$ cat config.mk
export PLATFORM = ihp-sg13g2
export DESIGN_NAME = icache_refill_ctrl
export DESIGN_NICKNAME = d
export VERILOG_FILES = /design/src/rtl/icache_pkg.sv /design/src/rtl/icache_line_buffer.sv /design/src/rtl/icache_refill_ctrl.sv
export SDC_FILE = /design/constraint.sdc
export NUM_CORES = 1
export LEC_CHECK = 0
export ABC_CLOCK_PERIOD_IN_PS = 6800
export BUFFER_PORTS_ARGS = -buffer_cell sg13g2_buf_2
export CORE_ASPECT_RATIO = 1.5
export CORE_MARGIN = 24
export CORE_UTILIZATION = 24
export CTS_BUF_LIST = sg13g2_buf_4 sg13g2_buf_8 sg13g2_buf_16
export CTS_CLUSTER_SIZE = 6
export DETAILED_ROUTE_END_ITERATION = 7
export GPL_TIMING_DRIVEN = 0
export PLACE_DENSITY_LB_ADDON = 0.25
export SETUP_SLACK_MARGIN = 0.1
export SLEW_MARGIN = 5
export SYNTH_ARGS = -nofsm -noshare
export SYNTH_HDL_FRONTEND = slang
export SYNTH_HIERARCHICAL = 1
export SYNTH_SLANG_ARGS = --single-unit
$ cat constraint.sdc
create_clock -name clk -period 6.8 [get_ports clk]
set_clock_uncertainty 0.15 [all_clocks]
set_input_delay 0 -clock clk [delete_from_list [all_inputs] [get_ports clk]]
set_output_delay 0 -clock clk [all_outputs]
set_load 0.02 [all_outputs]
$ cat src/rtl/icache_pkg.sv
// Shared widths, FSM state type and address helper for the instruction-cache
// refill controller (32 sets x 8 words, word-addressed).
package icache_pkg;

    localparam int unsigned ADDR_W     = 32;
    localparam int unsigned TAG_W      = 24;
    localparam int unsigned INDEX_W    = 5;
    localparam int unsigned OFFSET_W   = 3;
    localparam int unsigned WORD_W     = 32;
    localparam int unsigned LINE_WORDS = 1 << OFFSET_W;
    localparam int unsigned LINE_W     = LINE_WORDS * WORD_W;
    localparam int unsigned CNT_W      = 32;

    typedef enum logic [2:0] {
        IDLE,
        MISS_REQ,
        REFILL,
        WRITE,
        FLUSH
    } state_e;

    // Line base address: word offset bits forced to zero.
    function automatic logic [ADDR_W-1:0] line_base(input logic [ADDR_W-1:0] addr);
        return {addr[ADDR_W-1:OFFSET_W], OFFSET_W'(0)};
    endfunction

endpackage

$ cat src/rtl/icache_line_buffer.sv
// Line assembly buffer: collects LINE_WORDS return words in ascending offset
// order. Word 0 lands in the most significant slice of line_o.
//   clk, rst   : clock, async active-high reset
//   clear_i    : drop contents and rewind the beat counter (wins over load_i)
//   load_i     : store data_i at the current beat and advance
//   data_i     : return word
//   line_o     : assembled line, word0 in [LINE_W-1 -: WORD_W]
//   beat_o     : index of the next word to be stored
//   last_c_o   : next load completes the line (beat counter at its final value)
module icache_line_buffer
    import icache_pkg::*;
(
    input  logic                clk,
    input  logic                rst,
    input  logic                clear_i,
    input  logic                load_i,
    input  logic [WORD_W-1:0]   data_i,
    output logic [LINE_W-1:0]   line_o,
    output logic [OFFSET_W-1:0] beat_o,
    output logic                last_c_o
);

    logic [WORD_W-1:0]   word_q [LINE_WORDS];
    logic [OFFSET_W-1:0] beat_q;

    // Word storage and beat counter; the counter wraps to zero on completion.
    always_ff @(posedge clk or posedge rst) begin
        if (rst) begin
            beat_q <= '0;
            for (int unsigned i = 0; i < LINE_WORDS; i++) begin
                word_q[i] <= '0;
            end
        end else if (clear_i) begin
            beat_q <= '0;
            for (int unsigned i = 0; i < LINE_WORDS; i++) begin
                word_q[i] <= '0;
            end
        end else if (load_i) begin
            word_q[beat_q] <= data_i;
            beat_q         <= beat_q + OFFSET_W'(1);
        end
    end

    // Flatten words into the cache write format.
    always_comb begin
        line_o = '0;
        for (int unsigned i = 0; i < LINE_WORDS; i++) begin
            line_o[LINE_W-1-(i*WORD_W) -: WORD_W] = word_q[i];
        end
    end

    assign beat_o   = beat_q;
    assign last_c_o = (beat_q == '1);

endmodule

$ cat src/rtl/icache_refill_ctrl.sv
// Miss/refill sequencer for the direct-mapped instruction cache.
// Stalls the core on a miss, fetches the line from memory, assembles it and
// writes data/tag/valid in one cycle; also walks all sets to invalidate them.
//   clk, reset        : clock, async active-high reset
//   fetch_valid/addr  : core fetch request (word address)
//   cache_hit         : lookup result for fetch_addr
//   stall             : core must hold its fetch (asserts combinationally on a miss)
//   mem_req/mem_addr  : line read request and line base address
//   mem_ack           : request accepted
//   mem_rvalid/rdata  : returned words, ascending offset order
//   mem_err           : refill error, abandons the refill
//   line_wr_*         : cache array write port (also carries the invalidate index)
//   inv_en            : clear valid bit at line_wr_index
//   flush             : full invalidate request pulse
//   busy              : controller not idle
//   miss_cnt          : completed refills, wrapping
module icache_refill_ctrl
    import icache_pkg::*;
(
    input  logic                clk,
    input  logic                reset,
    input  logic                fetch_valid,
    input  logic [ADDR_W-1:0]   fetch_addr,
    input  logic                cache_hit,
    output logic                stall,
    output logic                mem_req,
    output logic [ADDR_W-1:0]   mem_addr,
    input  logic                mem_ack,
    input  logic                mem_rvalid,
    input  logic [WORD_W-1:0]   mem_rdata,
    input  logic                mem_err,
    output logic                line_wr_en,
    output logic [INDEX_W-1:0]  line_wr_index,
    output logic [TAG_W-1:0]    line_wr_tag,
    output logic [LINE_W-1:0]   line_wr_data,
    output logic                inv_en,
    input  logic                flush,
    output logic                busy,
    output logic [CNT_W-1:0]    miss_cnt
);

    state_e              state_q,      state_d;
    logic [ADDR_W-1:0]   base_q,       base_d;
    logic                flush_pend_q, flush_pend_d;
    logic [INDEX_W-1:0]  flush_idx_q,  flush_idx_d;
    logic [CNT_W-1:0]    miss_cnt_q,   miss_cnt_d;

    logic                buf_clear;
    logic                buf_load;
    logic                buf_last_c;
    logic [OFFSET_W-1:0] buf_beat;
    logic [LINE_W-1:0]   buf_line;
    logic                fetch_miss_c;

    assign fetch_miss_c = fetch_valid && !cache_hit;

    icache_line_buffer u_line_buf (
        .clk      (clk),
        .rst      (reset),
        .clear_i  (buf_clear),
        .load_i   (buf_load),
        .data_i   (mem_rdata),
        .line_o   (buf_line),
        .beat_o   (buf_beat),
        .last_c_o (buf_last_c)
    );

    // State and bookkeeping registers.
    always_ff @(posedge clk or posedge reset) begin
        if (reset) begin
            state_q      <= IDLE;
            base_q       <= '0;
            flush_pend_q <= 1'b0;
            flush_idx_q  <= '0;
            miss_cnt_q   <= '0;
        end else begin
            state_q      <= state_d;
            base_q       <= base_d;
            flush_pend_q <= flush_pend_d;
            flush_idx_q  <= flush_idx_d;
            miss_cnt_q   <= miss_cnt_d;
        end
    end

    // Next-state logic. A flush seen while a miss is in progress is remembered
    // and serviced once the controller is free; a miss always goes first.
    always_comb begin
        state_d      = state_q;
        base_d       = base_q;
        flush_pend_d = flush_pend_q;
        flush_idx_d  = flush_idx_q;
        miss_cnt_d   = miss_cnt_q;
        buf_clear    = 1'b0;
        buf_load     = 1'b0;

        case (state_q)
            IDLE: begin
                if (fetch_miss_c) begin
                    base_d  = line_base(fetch_addr);
                    state_d = MISS_REQ;
                    if (flush) begin
                        flush_pend_d = 1'b1;
                    end
                end else if (flush || flush_pend_q) begin
                    flush_pend_d = 1'b0;
                    flush_idx_d  = '0;
                    state_d      = FLUSH;
                end
            end
            MISS_REQ: begin
                if (flush) begin
                    flush_pend_d = 1'b1;
                end
                if (mem_ack) begin
                    buf_clear = 1'b1;
                    state_d   = REFILL;
                end
            end
            REFILL: begin
                if (flush) begin
                    flush_pend_d = 1'b1;
                end
                // Error abandons the partial line; the core re-misses and retries.
                if (mem_err) begin
                    buf_clear = 1'b1;
                    state_d   = IDLE;
                end else if (mem_rvalid) begin
                    buf_load = 1'b1;
                    if (buf_last_c) begin
                        state_d = WRITE;
                    end
                end
            end
            WRITE: begin
                miss_cnt_d = miss_cnt_q + CNT_W'(1);
                if (flush_pend_q || flush) begin
                    flush_pend_d = 1'b0;
                    flush_idx_d  = '0;
                    state_d      = FLUSH;
                end else begin
                    state_d = IDLE;
                end
            end
            FLUSH: begin
                flush_idx_d = flush_idx_q + INDEX_W'(1);
                if (flush_idx_q == '1) begin
                    state_d = IDLE;
                end
            end
            default: begin
                state_d = IDLE;
            end
        endcase
    end

    // Stall covers the miss cycle itself, and is held low while in reset.
    assign stall         = !reset && ((state_q != IDLE) || fetch_miss_c);
    assign mem_req       = (state_q == MISS_REQ);
    assign mem_addr      = base_q;
    assign line_wr_en    = (state_q == WRITE);
    assign line_wr_index = (state_q == FLUSH) ? flush_idx_q
                                              : base_q[OFFSET_W +: INDEX_W];
    assign line_wr_tag   = base_q[ADDR_W-1 -: TAG_W];
    assign line_wr_data  = buf_line;
    assign inv_en        = (state_q == FLUSH);
    assign busy          = (state_q != IDLE);
    assign miss_cnt      = miss_cnt_q;

    // Beat position is only needed inside the buffer; kept visible for debug.
    logic [OFFSET_W-1:0] dbg_beat;
    assign dbg_beat = buf_beat;

endmodule

Yosys cells after proc, flatten, opt, wreduce, memory -nomap -nowiden. Index checks and enable logic that the tools add are counted. W data, S select, Z words.

Register bits after elaboration: 329. Output and inout bits: 354. Word-level logic and storage cells: 78.

$add $sub $neg: 3. Magnitude comparators: 2. Equality and inequality tests: 12. Muxes and demuxes: 30. Bitwise logic cells: 1. Reduce and logical (&&, ||, !) cells: 16.

Operators with widths (count): $mux W256 (2); $bwmux W256 (1); $demux W32 S3 (1); $add A32 B1 Y32 const B (1); $mux W32 (1); $mux W3 (10); $mux W5 (3); $pmux W3 S5 (1); $pmux W5 S3 (1); $ne A3 B3 Y1 const B (3); $reduce_bool A3 Y1 (3); $mux W1 (8); $eq A3 B2 Y1 const B (2); $eq A3 B3 Y1 const B (2); $add A5 B1 Y5 const B (1); $eq A5 B5 Y1 const B (1); $reduce_and A5 Y1 (1); $ge A4 B4 Y1 const B (1); $lt A4 B1 Y1 const B (1); $ne A2 B1 Y1 const B (2); $not A3 Y4 (1); $reduce_and A2 Y1 (2); $add A3 B1 Y3 const B (1); $eq A3 B1 Y1 const B (1); 9 further kinds (13).

Logic depth before layout (Yosys ltp). Gate-level depths: netlist (run 1).

Word-level depth: 8. Gate-level depth with buffers: 10. Gate-level depth less buffers: 6.

Cells and area by module. The synthesis (run 1) kept the hierarchy.

Modules (own cells, without submodules): icache_line_buffer (times used 1, cells each 961, area each 21426.2 um2, seq. area each 12688.1 um2); icache_refill_ctrl (times used 1, cells each 282, area each 5787.8 um2, seq. area each 3429.2 um2).

Worst setup path before layout (run 1). OpenSTA, ideal clock, no wires.

Path type: register to register. From: register state_q[1]. To: register u_line_buf.word_q (netlist bit u_line_buf/line_o[224]). Library setup time: 0.118 ns. Data arrival time: 1.360 ns. Setup slack: 5.172 ns. Cell stages (with the launch flop): 9. Path buffers: 2. Clock period less this slack: 1.628 ns. Cells stage by stage: dfrbpq_1 -> inv_1 -> nor4_1 -> and2_1 -> buf_16 -> nor2b_2 -> nand2_2 -> buf_8 -> mux2_1.

Longest elaborated chain between the ends: 3. Elaborated cells on any way between the ends: 6. Those cells by class: eq/ne (2); mux (3); reduce/logical (1).

Ends and longest elaborated chain: start: declaration (line icache_refill_ctrl.sv:42) `state_e state_q, state_d;`; start signal: assignment (line icache_refill_ctrl.sv:77) `state_q <= state_d;`; $eq A3 B2 Y1 (line icache_refill_ctrl.sv:96) `case (state_q)`; $mux W1 (line icache_refill_ctrl.sv:96); named net buf_load (line icache_refill_ctrl.sv:49) `logic buf_load;`; $reduce_bool A2 Y1 (no source line); end signal: indexed assignment (line icache_line_buffer.sv:39) `word_q[beat_q] <= data_i;`; end: declaration (line icache_line_buffer.sv:23) `logic [WORD_W-1:0] word_q [LINE_WORDS];`.

The timed path passes the listed nets, and every way through them passes these cells. A chain may end at the register's enable or synchronous reset.

Worst setup path after layout (run 1).
From: register state_q[0]. To: register u_line_buf.word_q (netlist bit u_line_buf/line_o[8]).

Longest elaborated chain between the ends: 3. Elaborated cells on any way between the ends: 6. Those cells by class: eq/ne (2); mux (3); reduce/logical (1).

Ends and longest elaborated chain: $eq A3 B2 Y1 or $eq A3 B1 Y1 (tied branches) (line icache_refill_ctrl.sv:96); $pmux W1 S2 (*) (line icache_refill_ctrl.sv:96); named net buf_clear (line icache_refill_ctrl.sv:48) `logic buf_clear;`; $mux W256 or $reduce_bool A2 Y1 (tied branches).

The timed path passes the listed nets; every way through them passes the cells marked *.

==> run metrics, run 1 <==
Crit path buffers/inverters=11; Critical Path AT=~2.9 ns; cts repair resizes=0; Final WS setup=roughly 3.9 ns; Worst Setup Start Kind=flop; RSZ-0062 raised after global routing=false; CP top delay family=buffers and inverters; total CTS buffers=64; Yosys top cell area share=59.2%; Final min period=roughly 2.9 ns; post-synthesis cell count=1243; fin area=roughly 36000 sq um; XOR/XNOR Fraction of Synth Area=1.92%; Final period util=between 40% and 50%; HP Start=mem_rdata[4]; multiplexer area fraction after synthesis=17.2%; flop-to-flop setup slack=3.89 ns; Metal3 Use GR=13.5%; HPWL Detailed=between 60000 and 70000 microns; final net count=1992; count leader, synth=dfrbpq_1; Worst EP required=about 6.8 ns; CP Capture Type=flop; Synth area leaders=dfrbpq_1, mux2_1, nor2b_1; Die Span Y=~460 microns; Finished Core Util=between 30% and 40%; max-fanout violation count=0; vias post-DR=about 11000; first-pass GRT wire length=118000 microns; clk buf depth=3; Final Max Tran Viols=0; Mapped Avg Cell Area=about 22 sq um; RR Startpoint=state_q[0]; slowest CP cell=buf_1; # IOs=~430; drt pass-1 iters=4; GR Overflow Total=0; # fillers=between 7000 and 8000; Metal2 Usage GRT=around 17%; Simple-Gate Fraction of Synth Area=between 10 and 15%; GRT busiest layer=Metal2; Max Cap Viol=0; CP Cell Sequence=buf_8 > buf_1 > nor2b_1 > a22oi_1 > nor2_1 > buf_2 > buf_4 > buf_1 > buf_8 > buf_1 > buf_4 > buf_1 > buf_2 > buf_1 > a21oi_1; largest area contributor in the netlist=dfrbpq_1; Std-Cell Rows=108; Final Hold Fails=0; DR vias/cell=5.90; DIE WIDTH=~320 microns; Seq/Total Area, Yosys=59.2%; root buf cell=buf_16; reg2reg end=u_line_buf/line_o[8]; share of layout cells above drive strength 1=30.0%; tap cells=0; Detailed Route WL=just under 90000 microns; routed wire length per instance=approximately 45 microns; P&R area growth vs syn=32.2%; type of the worst setup path=reg2reg; Placed Area=approximately 32000 sq um; worst slack, placed=approximately 3.8 ns; worst hold path class=in2reg; worst skew pair latency=roughly 0.3 ns; Register Area=between 15000 and 20000 sq um; top_reg_cell synth=dfrbpq_1; vias in the first global route=around 12000; slowest stage delay, CP=~0.30 ns; CTS tree=built; worst vdd ir=roughly 2.2 mV; setup TNS=0 ns; main combinational cell family by area after synthesis=multiplexers; Final ANT Viol Nets=0; # diodes=0; top post-synthesis cells by count=dfrbpq_1, nor2b_1, mux2_1, nand2_1, buf_1; warnings from Yosys=4; initial core utilization=about a quarter; Clock Pin Slew Worst Setup and Hold Paths=~0.020 ns; clk sinks=approximately 330; RD Place Congestion=around 0.57; status=finished clean; cell area after synthesis=27200 sq um; depth of the CTS H-tree=3; CP max FO=8; pin count of the biggest net entering global routing=9; Max Freq=~340 MHz; drt drc=0; most frequent CP cell=buf_1; All-Layer GR Usage=7.52%; reg2reg path depth=15; iteration-0 DRC count of the detailed router=510; Compound-Gate Fraction of Synth Area=under 10%; Final setup viols=0; Leak=a little over 5000 nW; synth unique cells=34; hold worst-path end=u_line_buf/line_o[4]; Worst Max-Slew Pin Slew=between 0.4 and 0.5 ns; port bufs=approximately 420; area of the multi-input gates=around 9400 sq um; initial antenna violation count=1; core area=approximately 110000 sq um; post-synthesis register bit count=roughly 330; PD cells=approximately 180 nW/um^2; grt Metal4 use=less than 1%; hold path cells=4; die area=149000 sq um; Worst slew margin=82.9%
==> registers in the layout (all words and copies together), names as in the netlist <==
signal             count
flush_idx_q            5
flush_pend_q           1
mem_addr              29
miss_cnt              32
state_q                3
u_line_buf/beat_o      3
u_line_buf/line_o    256
==> how the worst max path moves through the flow <==
stage	from	end	slack [ns]	cells past startpoint
2_1_floorplan	reset	u_line_buf/beat_o[0]	2.07	1
3_3_place_gp	reset	u_line_buf/line_o[165]	-0.21	2
3_5_place_dp	state_q[0]	u_line_buf/line_o[8]	3.80	15
4_1_cts	state_q[0]	u_line_buf/line_o[7]	3.81	15
5_1_grt	state_q[0]	u_line_buf/line_o[13]	3.60	15
6_report	state_q[0]	u_line_buf/line_o[8]	3.89	15
==> final cells by class <==
cell class,instances,area share (%)
buffer,137,4.53
clock buffer,65,8.19
clock inverter,1,0.0151
inverter,12,0.181
multi-input combinational,764,26.1
sequential,329,44.8
tie,3,0.0605
timing repair buffer,609,16.1
==> placed cells by master (no fill, tap or decap), types with 4 or more instances in the layout <==
cell	n
a21oi_1	37
a22oi_1	4
and3_1	5
buf_1	180
buf_16	66
buf_2	460
buf_4	7
buf_8	29
dfrbpq_1	329
dlygate4sd3_1	69
inv_1	13
mux2_1	253
mux2_2	4
nand2_1	88
nand3_1	14
nand4_1	8
nor2_1	15
nor2b_1	260
nor2b_2	4
o21ai_1	9
xnor2_1	24
xor2_1	12
==> through the flow <==
step	total power, mW	cells	hold WS, ns
after floorplan	3.90	1245	-0.0915
after global placement	4.49	1664	0.0272
after detailed placement	4.52	1785	0.0322
after CTS	6.63	1920	0.0366
after global routing	6.82	1920	0.0501
final	6.58	1920	0.111
==> per-layer routing <==
metal   vias up  wire length, microns
Metal1     5690                     -
Metal2     5535                 41600
Metal3      105                 44700
Metal4        0                   790
Metal5        -                     0
==> kinds of logic (layout without fill, tap and decap cells) <==
| kind of cell | after synthesis | count (layout) |
|---|---|---|
| compound gates | 51 | 51 |
| xor+xnor | 36 | 36 |
| mux | 257 | 257 |
| other cells | 1 | 3 |
| flops | 329 | 329 |
| buf+inv | 149 | 824 |
| simple gates | 420 | 420 |
==> where the power goes <==
| group | internal [mW] | switching [mW] | total, mW |
|---|---|---|---|
| combinational | 0.592 | 0.797 | 1.39 |
| sequential | 3.01 | 0.122 | 3.13 |
| clock | 1.39 | 0.666 | 2.06 |
==> what timing repair did <==
action	CTS	global route
hold buffers	69	0
endpoints found under the hold margin	135	0
setup buffers	0	0
==> worst min-delay path: stages <==
cell and delay (ns):
dlygate4sd3_1 0.36, buf_2 0.08, nand2_1 0.03, a21oi_1 0.05
(Power assumes the default switching activity.)
==> run 2, diff against run 1 <==
- ABC_CLOCK_PERIOD_IN_PS: 6800 -> 2500
- clock period: 6.8 -> 2.5 ns (I/O delays scaled with it)
==> run metrics, run 2 (synthesis results as in run 1) <==
status=finished clean; worst vdd ir=about 8.4 mV; share of layout cells above drive strength 1=between 30% and 40%; DIE WIDTH=approximately 320 microns; total CTS buffers=between 60 and 70; worst hold path class=in2out; depth of the CTS H-tree=3; drt drc=0; initial antenna violation count=0; Layout Cells excl Fill=slightly below 2000; Final Max Tran Viols=0; root buf cell=buf_16; iteration-0 DRC count of the detailed router=between 400 and 500; Critical Path AT=approximately 2.2 ns; RD Place Congestion=0.590; Tot Pwr=roughly 18 mW; port bufs=between 400 and 500; Placed Cells incl. Taps=between 1500 and 2000; worst slack, placed=-0.489 ns; Max Freq=449 MHz; vias in the first global route=between 10000 and 15000; P&R area growth vs syn=32.6%; Final period util=approximately nine tenths; CP max FO=8; most frequent cells in the layout=buf_2, dfrbpq_1, nor2b_1, mux2_1, buf_1; CTS tree=built; drt pass-1 iters=4; Final ANT Viol Nets=0; first-pass GRT wire length=119000 microns; final net count=1996; vias post-DR=11139; HPWL Detailed=~70000 microns; Max Cap Viol=0; die area=roughly 150000 sq um; Std-Cell Rows=108; pin count of the biggest net entering global routing=9; core area=between 100000 and 150000 sq um; Clock Pin Slew Worst Setup and Hold Paths=0.02 ns; All-Layer GR Usage=between 7 and 8%; Worst EP required=2.51 ns; Final min period=around 2.2 ns; Leak=5030 nW; clk buf depth=3; Final Hold Fails=0; Worst Setup Start Kind=flop; max-fanout violation count=0; initial core utilization=24.3%; # diodes=0; clk sinks=~330; CP Capture Type=flop; Worst Max-Slew Pin Slew=just under 0.4 ns; # IOs=426; worst skew pair latency=between 0.2 and 0.3 ns; PD cells=497 nW/um^2; tap cells=0; type of the worst setup path=reg2reg; commonest non-fill, non-tap cell in the layout=buf_2; max reg flops=approximately 260; Final WS setup=about 0.27 ns; Worst slew margin=84.2%; routed wire length per instance=around 46 microns; Detailed Route WL=between 80000 and 90000 microns; RSZ-0062 raised after global routing=false; Die Span Y=460 microns; GR Overflow Total=0; DR vias/cell=about 5.8; setup TNS=0 ns; Final setup viols=0
## run 2: layout make-up
cell class / instances / area [sq um]
Buffer: 137 / 1640
Tie cell: 3 / 21.8
Sequential cell: 329 / 16100
Clock buffer: 65 / 2950
Timing Repair Buffer: 613 / 5880
Multi-Input combinational cell: 764 / 9400
Fill cell: 7179 / 76000
Clock inverter: 1 / 5.44
Inverter: 12 / 70.8
## run 2: metal layers
layer / vias to the layer above / wire, microns / GRT usage (%)
Metal1: 5712 / - / -
Metal3: 92 / 44500 / 13.6
Metal5: - / 92 / 0
Metal4: 4 / 597 / 0
Metal2: 5331 / 42900 / 17.1
## run 2: worst max-delay path, cell delays in order (launching register included)
cell	delay (ns)
dfrbpq_1	0.19
buf_8	0.08
buf_2	0.11
nor2b_1	0.14
a22oi_1	0.10
nor2_1	0.06
buf_2	0.12
buf_4	0.12
buf_2	0.15
buf_8	0.11
buf_4	0.15
buf_4	0.13
buf_4	0.13
buf_4	0.15
buf_4	0.15
a21oi_1	0.05
## run 2: power breakdown
| group | switching (mW) | internal (mW) | total (mW) |
|---|---|---|---|
| Clock | 1.81 | 3.77 | 5.59 |
| Sequential | 0.344 | 8.19 | 8.53 |
| Combinational | 2.18 | 1.63 | 3.81 |
| Total | 4.34 | 13.6 | 17.9 |
## run 2: worst paths after layout
check / end / cells after the start / startpoint / slack (ns)
max: u_line_buf/line_o[19] / 15 / state_q[0] / 0.27
min: stall / 3 / reset / 0.09
max reg2reg: u_line_buf/line_o[19] / 15 / state_q[0] / 0.27
min reg2reg: miss_cnt[31] / 1 / miss_cnt[31] / 0.13
max in group asynchronous: u_line_buf/line_o[184] / 8 / reset / 0.86
min in group asynchronous: miss_cnt[2] / 4 / reset / 0.17
## run 2: metrics by stage
step / hold WS, ns / utilization [%] / instance area (sq um)
6_report: 0.0889 / 32.2 / 36100
5_1_grt: 0.0357 / 32.2 / 36100
4_1_cts: 0.0462 / 32.2 / 36100
3_5_place_dp: 0.0336 / 28.5 / 31900
3_3_place_gp: 0.0266 / 27.7 / 31000
2_1_floorplan: -0.0915 / - / 27200
## run 2: what timing repair did
| item | 4_1_cts | 5_1_grt |
|---|---|---|
| setup endpoints to repair | 88 | 124 |
| endpoints found under the hold margin | 118 | 0 |
| resized for setup | 10 | 6 |
| setup buffers | 3 | 0 |
| hold buffers | 68 | 0 |
| pin swaps | 1 | 0 |
==> run 3, diff against run 2 <==
- CORE_UTILIZATION: 24 -> 25
==> run metrics, run 3 (synthesis results as in run 1) <==
# IOs=between 400 and 500; DR WL Metal4=612 microns; Detailed Route WL=a little under 90000 microns; Final ANT Viol Nets=0; PD cells=approximately 500 nW/um^2; vias in the first global route=approximately 12000; port bufs=about 420; Die Span Y=452 microns; worst hold path class=in2reg; HPWL Detailed=roughly 70000 microns; Std-Cell Rows=~110; max reg flops=between 200 and 300; drt drc=0; commonest non-fill, non-tap cell in the layout=buf_2; worst slack, placed=-0.373 ns; routed wire length per instance=between 40 and 50 microns; Final WS setup=roughly 0.28 ns; RR Startpoint=state_q[0]; share of layout cells above drive strength 1=a little under a third; tap cells=0; Max Cap Viol=0; WHS=~0.052 ns; Tot Pwr=between 15 and 20 mW; final net count=1992; max-fanout violation count=0; CP Capture Type=flop; total CTS buffers=64; status=finished clean; Final Max Tran Viols=0; core area=108000 sq um; P&R area growth vs syn=32.5%; # diodes=0; HP Start=cache_hit; initial antenna violation count=0; GR Overflow Total=0; RD Place Congestion=between 0.6 and 0.7; Leak=about 4800 nW; worst skew pair latency=about 0.29 ns; pin count of the biggest net entering global routing=9; vias post-DR=approximately 11000; clk buf depth=3; Worst Setup Start Kind=flop; RSZ-0062 raised after global routing=true; Worst Max-Slew Pin Slew=approximately 0.43 ns; Worst EP required=2.52 ns; All-Layer GR Usage=a little under 8%; WL Metal2=between 40000 and 50000 microns; CTS tree=built; worst vdd ir=~7.7 mV; Final Hold Fails=0; Metal3 WL=45500 microns; most frequent cells in the layout=buf_2, dfrbpq_1, nor2b_1, mux2_1, buf_1; CP max FO=8; iteration-0 DRC count of the detailed router=618; Clock Pin Slew Worst Setup and Hold Paths=roughly 0.02 ns; Worst slew margin=82.9%; setup TNS=0 ns; Final setup viols=0; Final min period=about 2.2 ns; depth of the CTS H-tree=3; die area=approximately 140000 sq um; crit path from=state_q[0]; root buf cell=buf_16; DIE WIDTH=between 300 and 400 microns; first-pass GRT wire length=about 120000 microns; drt pass-1 iters=5; Max Freq=between 400 and 500 MHz; Final period util=between 80 and 90%; type of the worst setup path=reg2reg; clk sinks=329; Critical Path AT=between 2 and 2.5 ns; DR vias/cell=~6; initial core utilization=25.2%
## run 3: timing repair
item	4_1_cts	5_1_grt
hold endpoints to repair	111	0
setup buffers	0	2
hold buffers	67	0
gates resized for setup	7	7
pin swaps	0	1
endpoints found under the setup margin	67	70
## run 3: layout make-up
class / count / area, sq um
Clock inverter: 1 / 5.44
Tie cell: 3 / 21.8
Sequential cell: 329 / 16100
Timing Repair Buffer: 609 / 5840
Fill cell: 6819 / 71800
Buffer: 137 / 1640
Clock buffer: 65 / 2950
Multi-Input combinational cell: 764 / 9400
Inverter: 12 / 70.8
## run 3: per-stage QoR
step / utilization (%) / instances / instance area (sq um)
floorplan: - / 1245 / 27200
global placement: 28.8 / 1664 / 31000
detailed placement: 29.6 / 1785 / 31900
CTS: 33.3 / 1918 / 36000
global route: 33.4 / 1920 / 36100
finish: 33.4 / 1920 / 36100
## run 3: where the power goes
group	switching, mW	internal (mW)	total (mW)
clock	1.82	3.77	5.60
sequential	0.319	8.19	8.51
combinational	2.18	1.61	3.79
total	4.32	13.6	17.9
## run 3: routing by layer
metal,track usage [%],vias up,share of wire (%)
Metal5,0,-,0.11
Metal4,0.109,4,0.70
Metal3,14.5,98,52
Metal2,16.9,5459,47
Metal1,-,5692,-
## run 3: path summary, 6_finish.rpt
kind / slack [ns] / cells past startpoint / end
min in group asynchronous: 0.38 / 4 / mem_addr[30]
hold reg to reg: 0.12 / 1 / miss_cnt[31]
max in group asynchronous: 0.63 / 8 / u_line_buf/line_o[103]
setup reg to reg: 0.28 / 15 / u_line_buf/line_o[7]
hold / removal: 0.05 / 5 / mem_addr[29]
setup / recovery: 0.28 / 15 / u_line_buf/line_o[7]
## run 3: worst max-delay path, cell delays in order, from the launching register on
cell and delay, ns:
dfrbpq_1 0.19, buf_8 0.08, buf_1 0.13, nor2b_1 0.15, a22oi_1 0.09, nor2_1 0.06
buf_2 0.11, buf_4 0.12, buf_2 0.14, buf_8 0.11, buf_4 0.14, buf_4 0.12
buf_2 0.14, buf_4 0.16, buf_4 0.14, a21oi_1 0.05
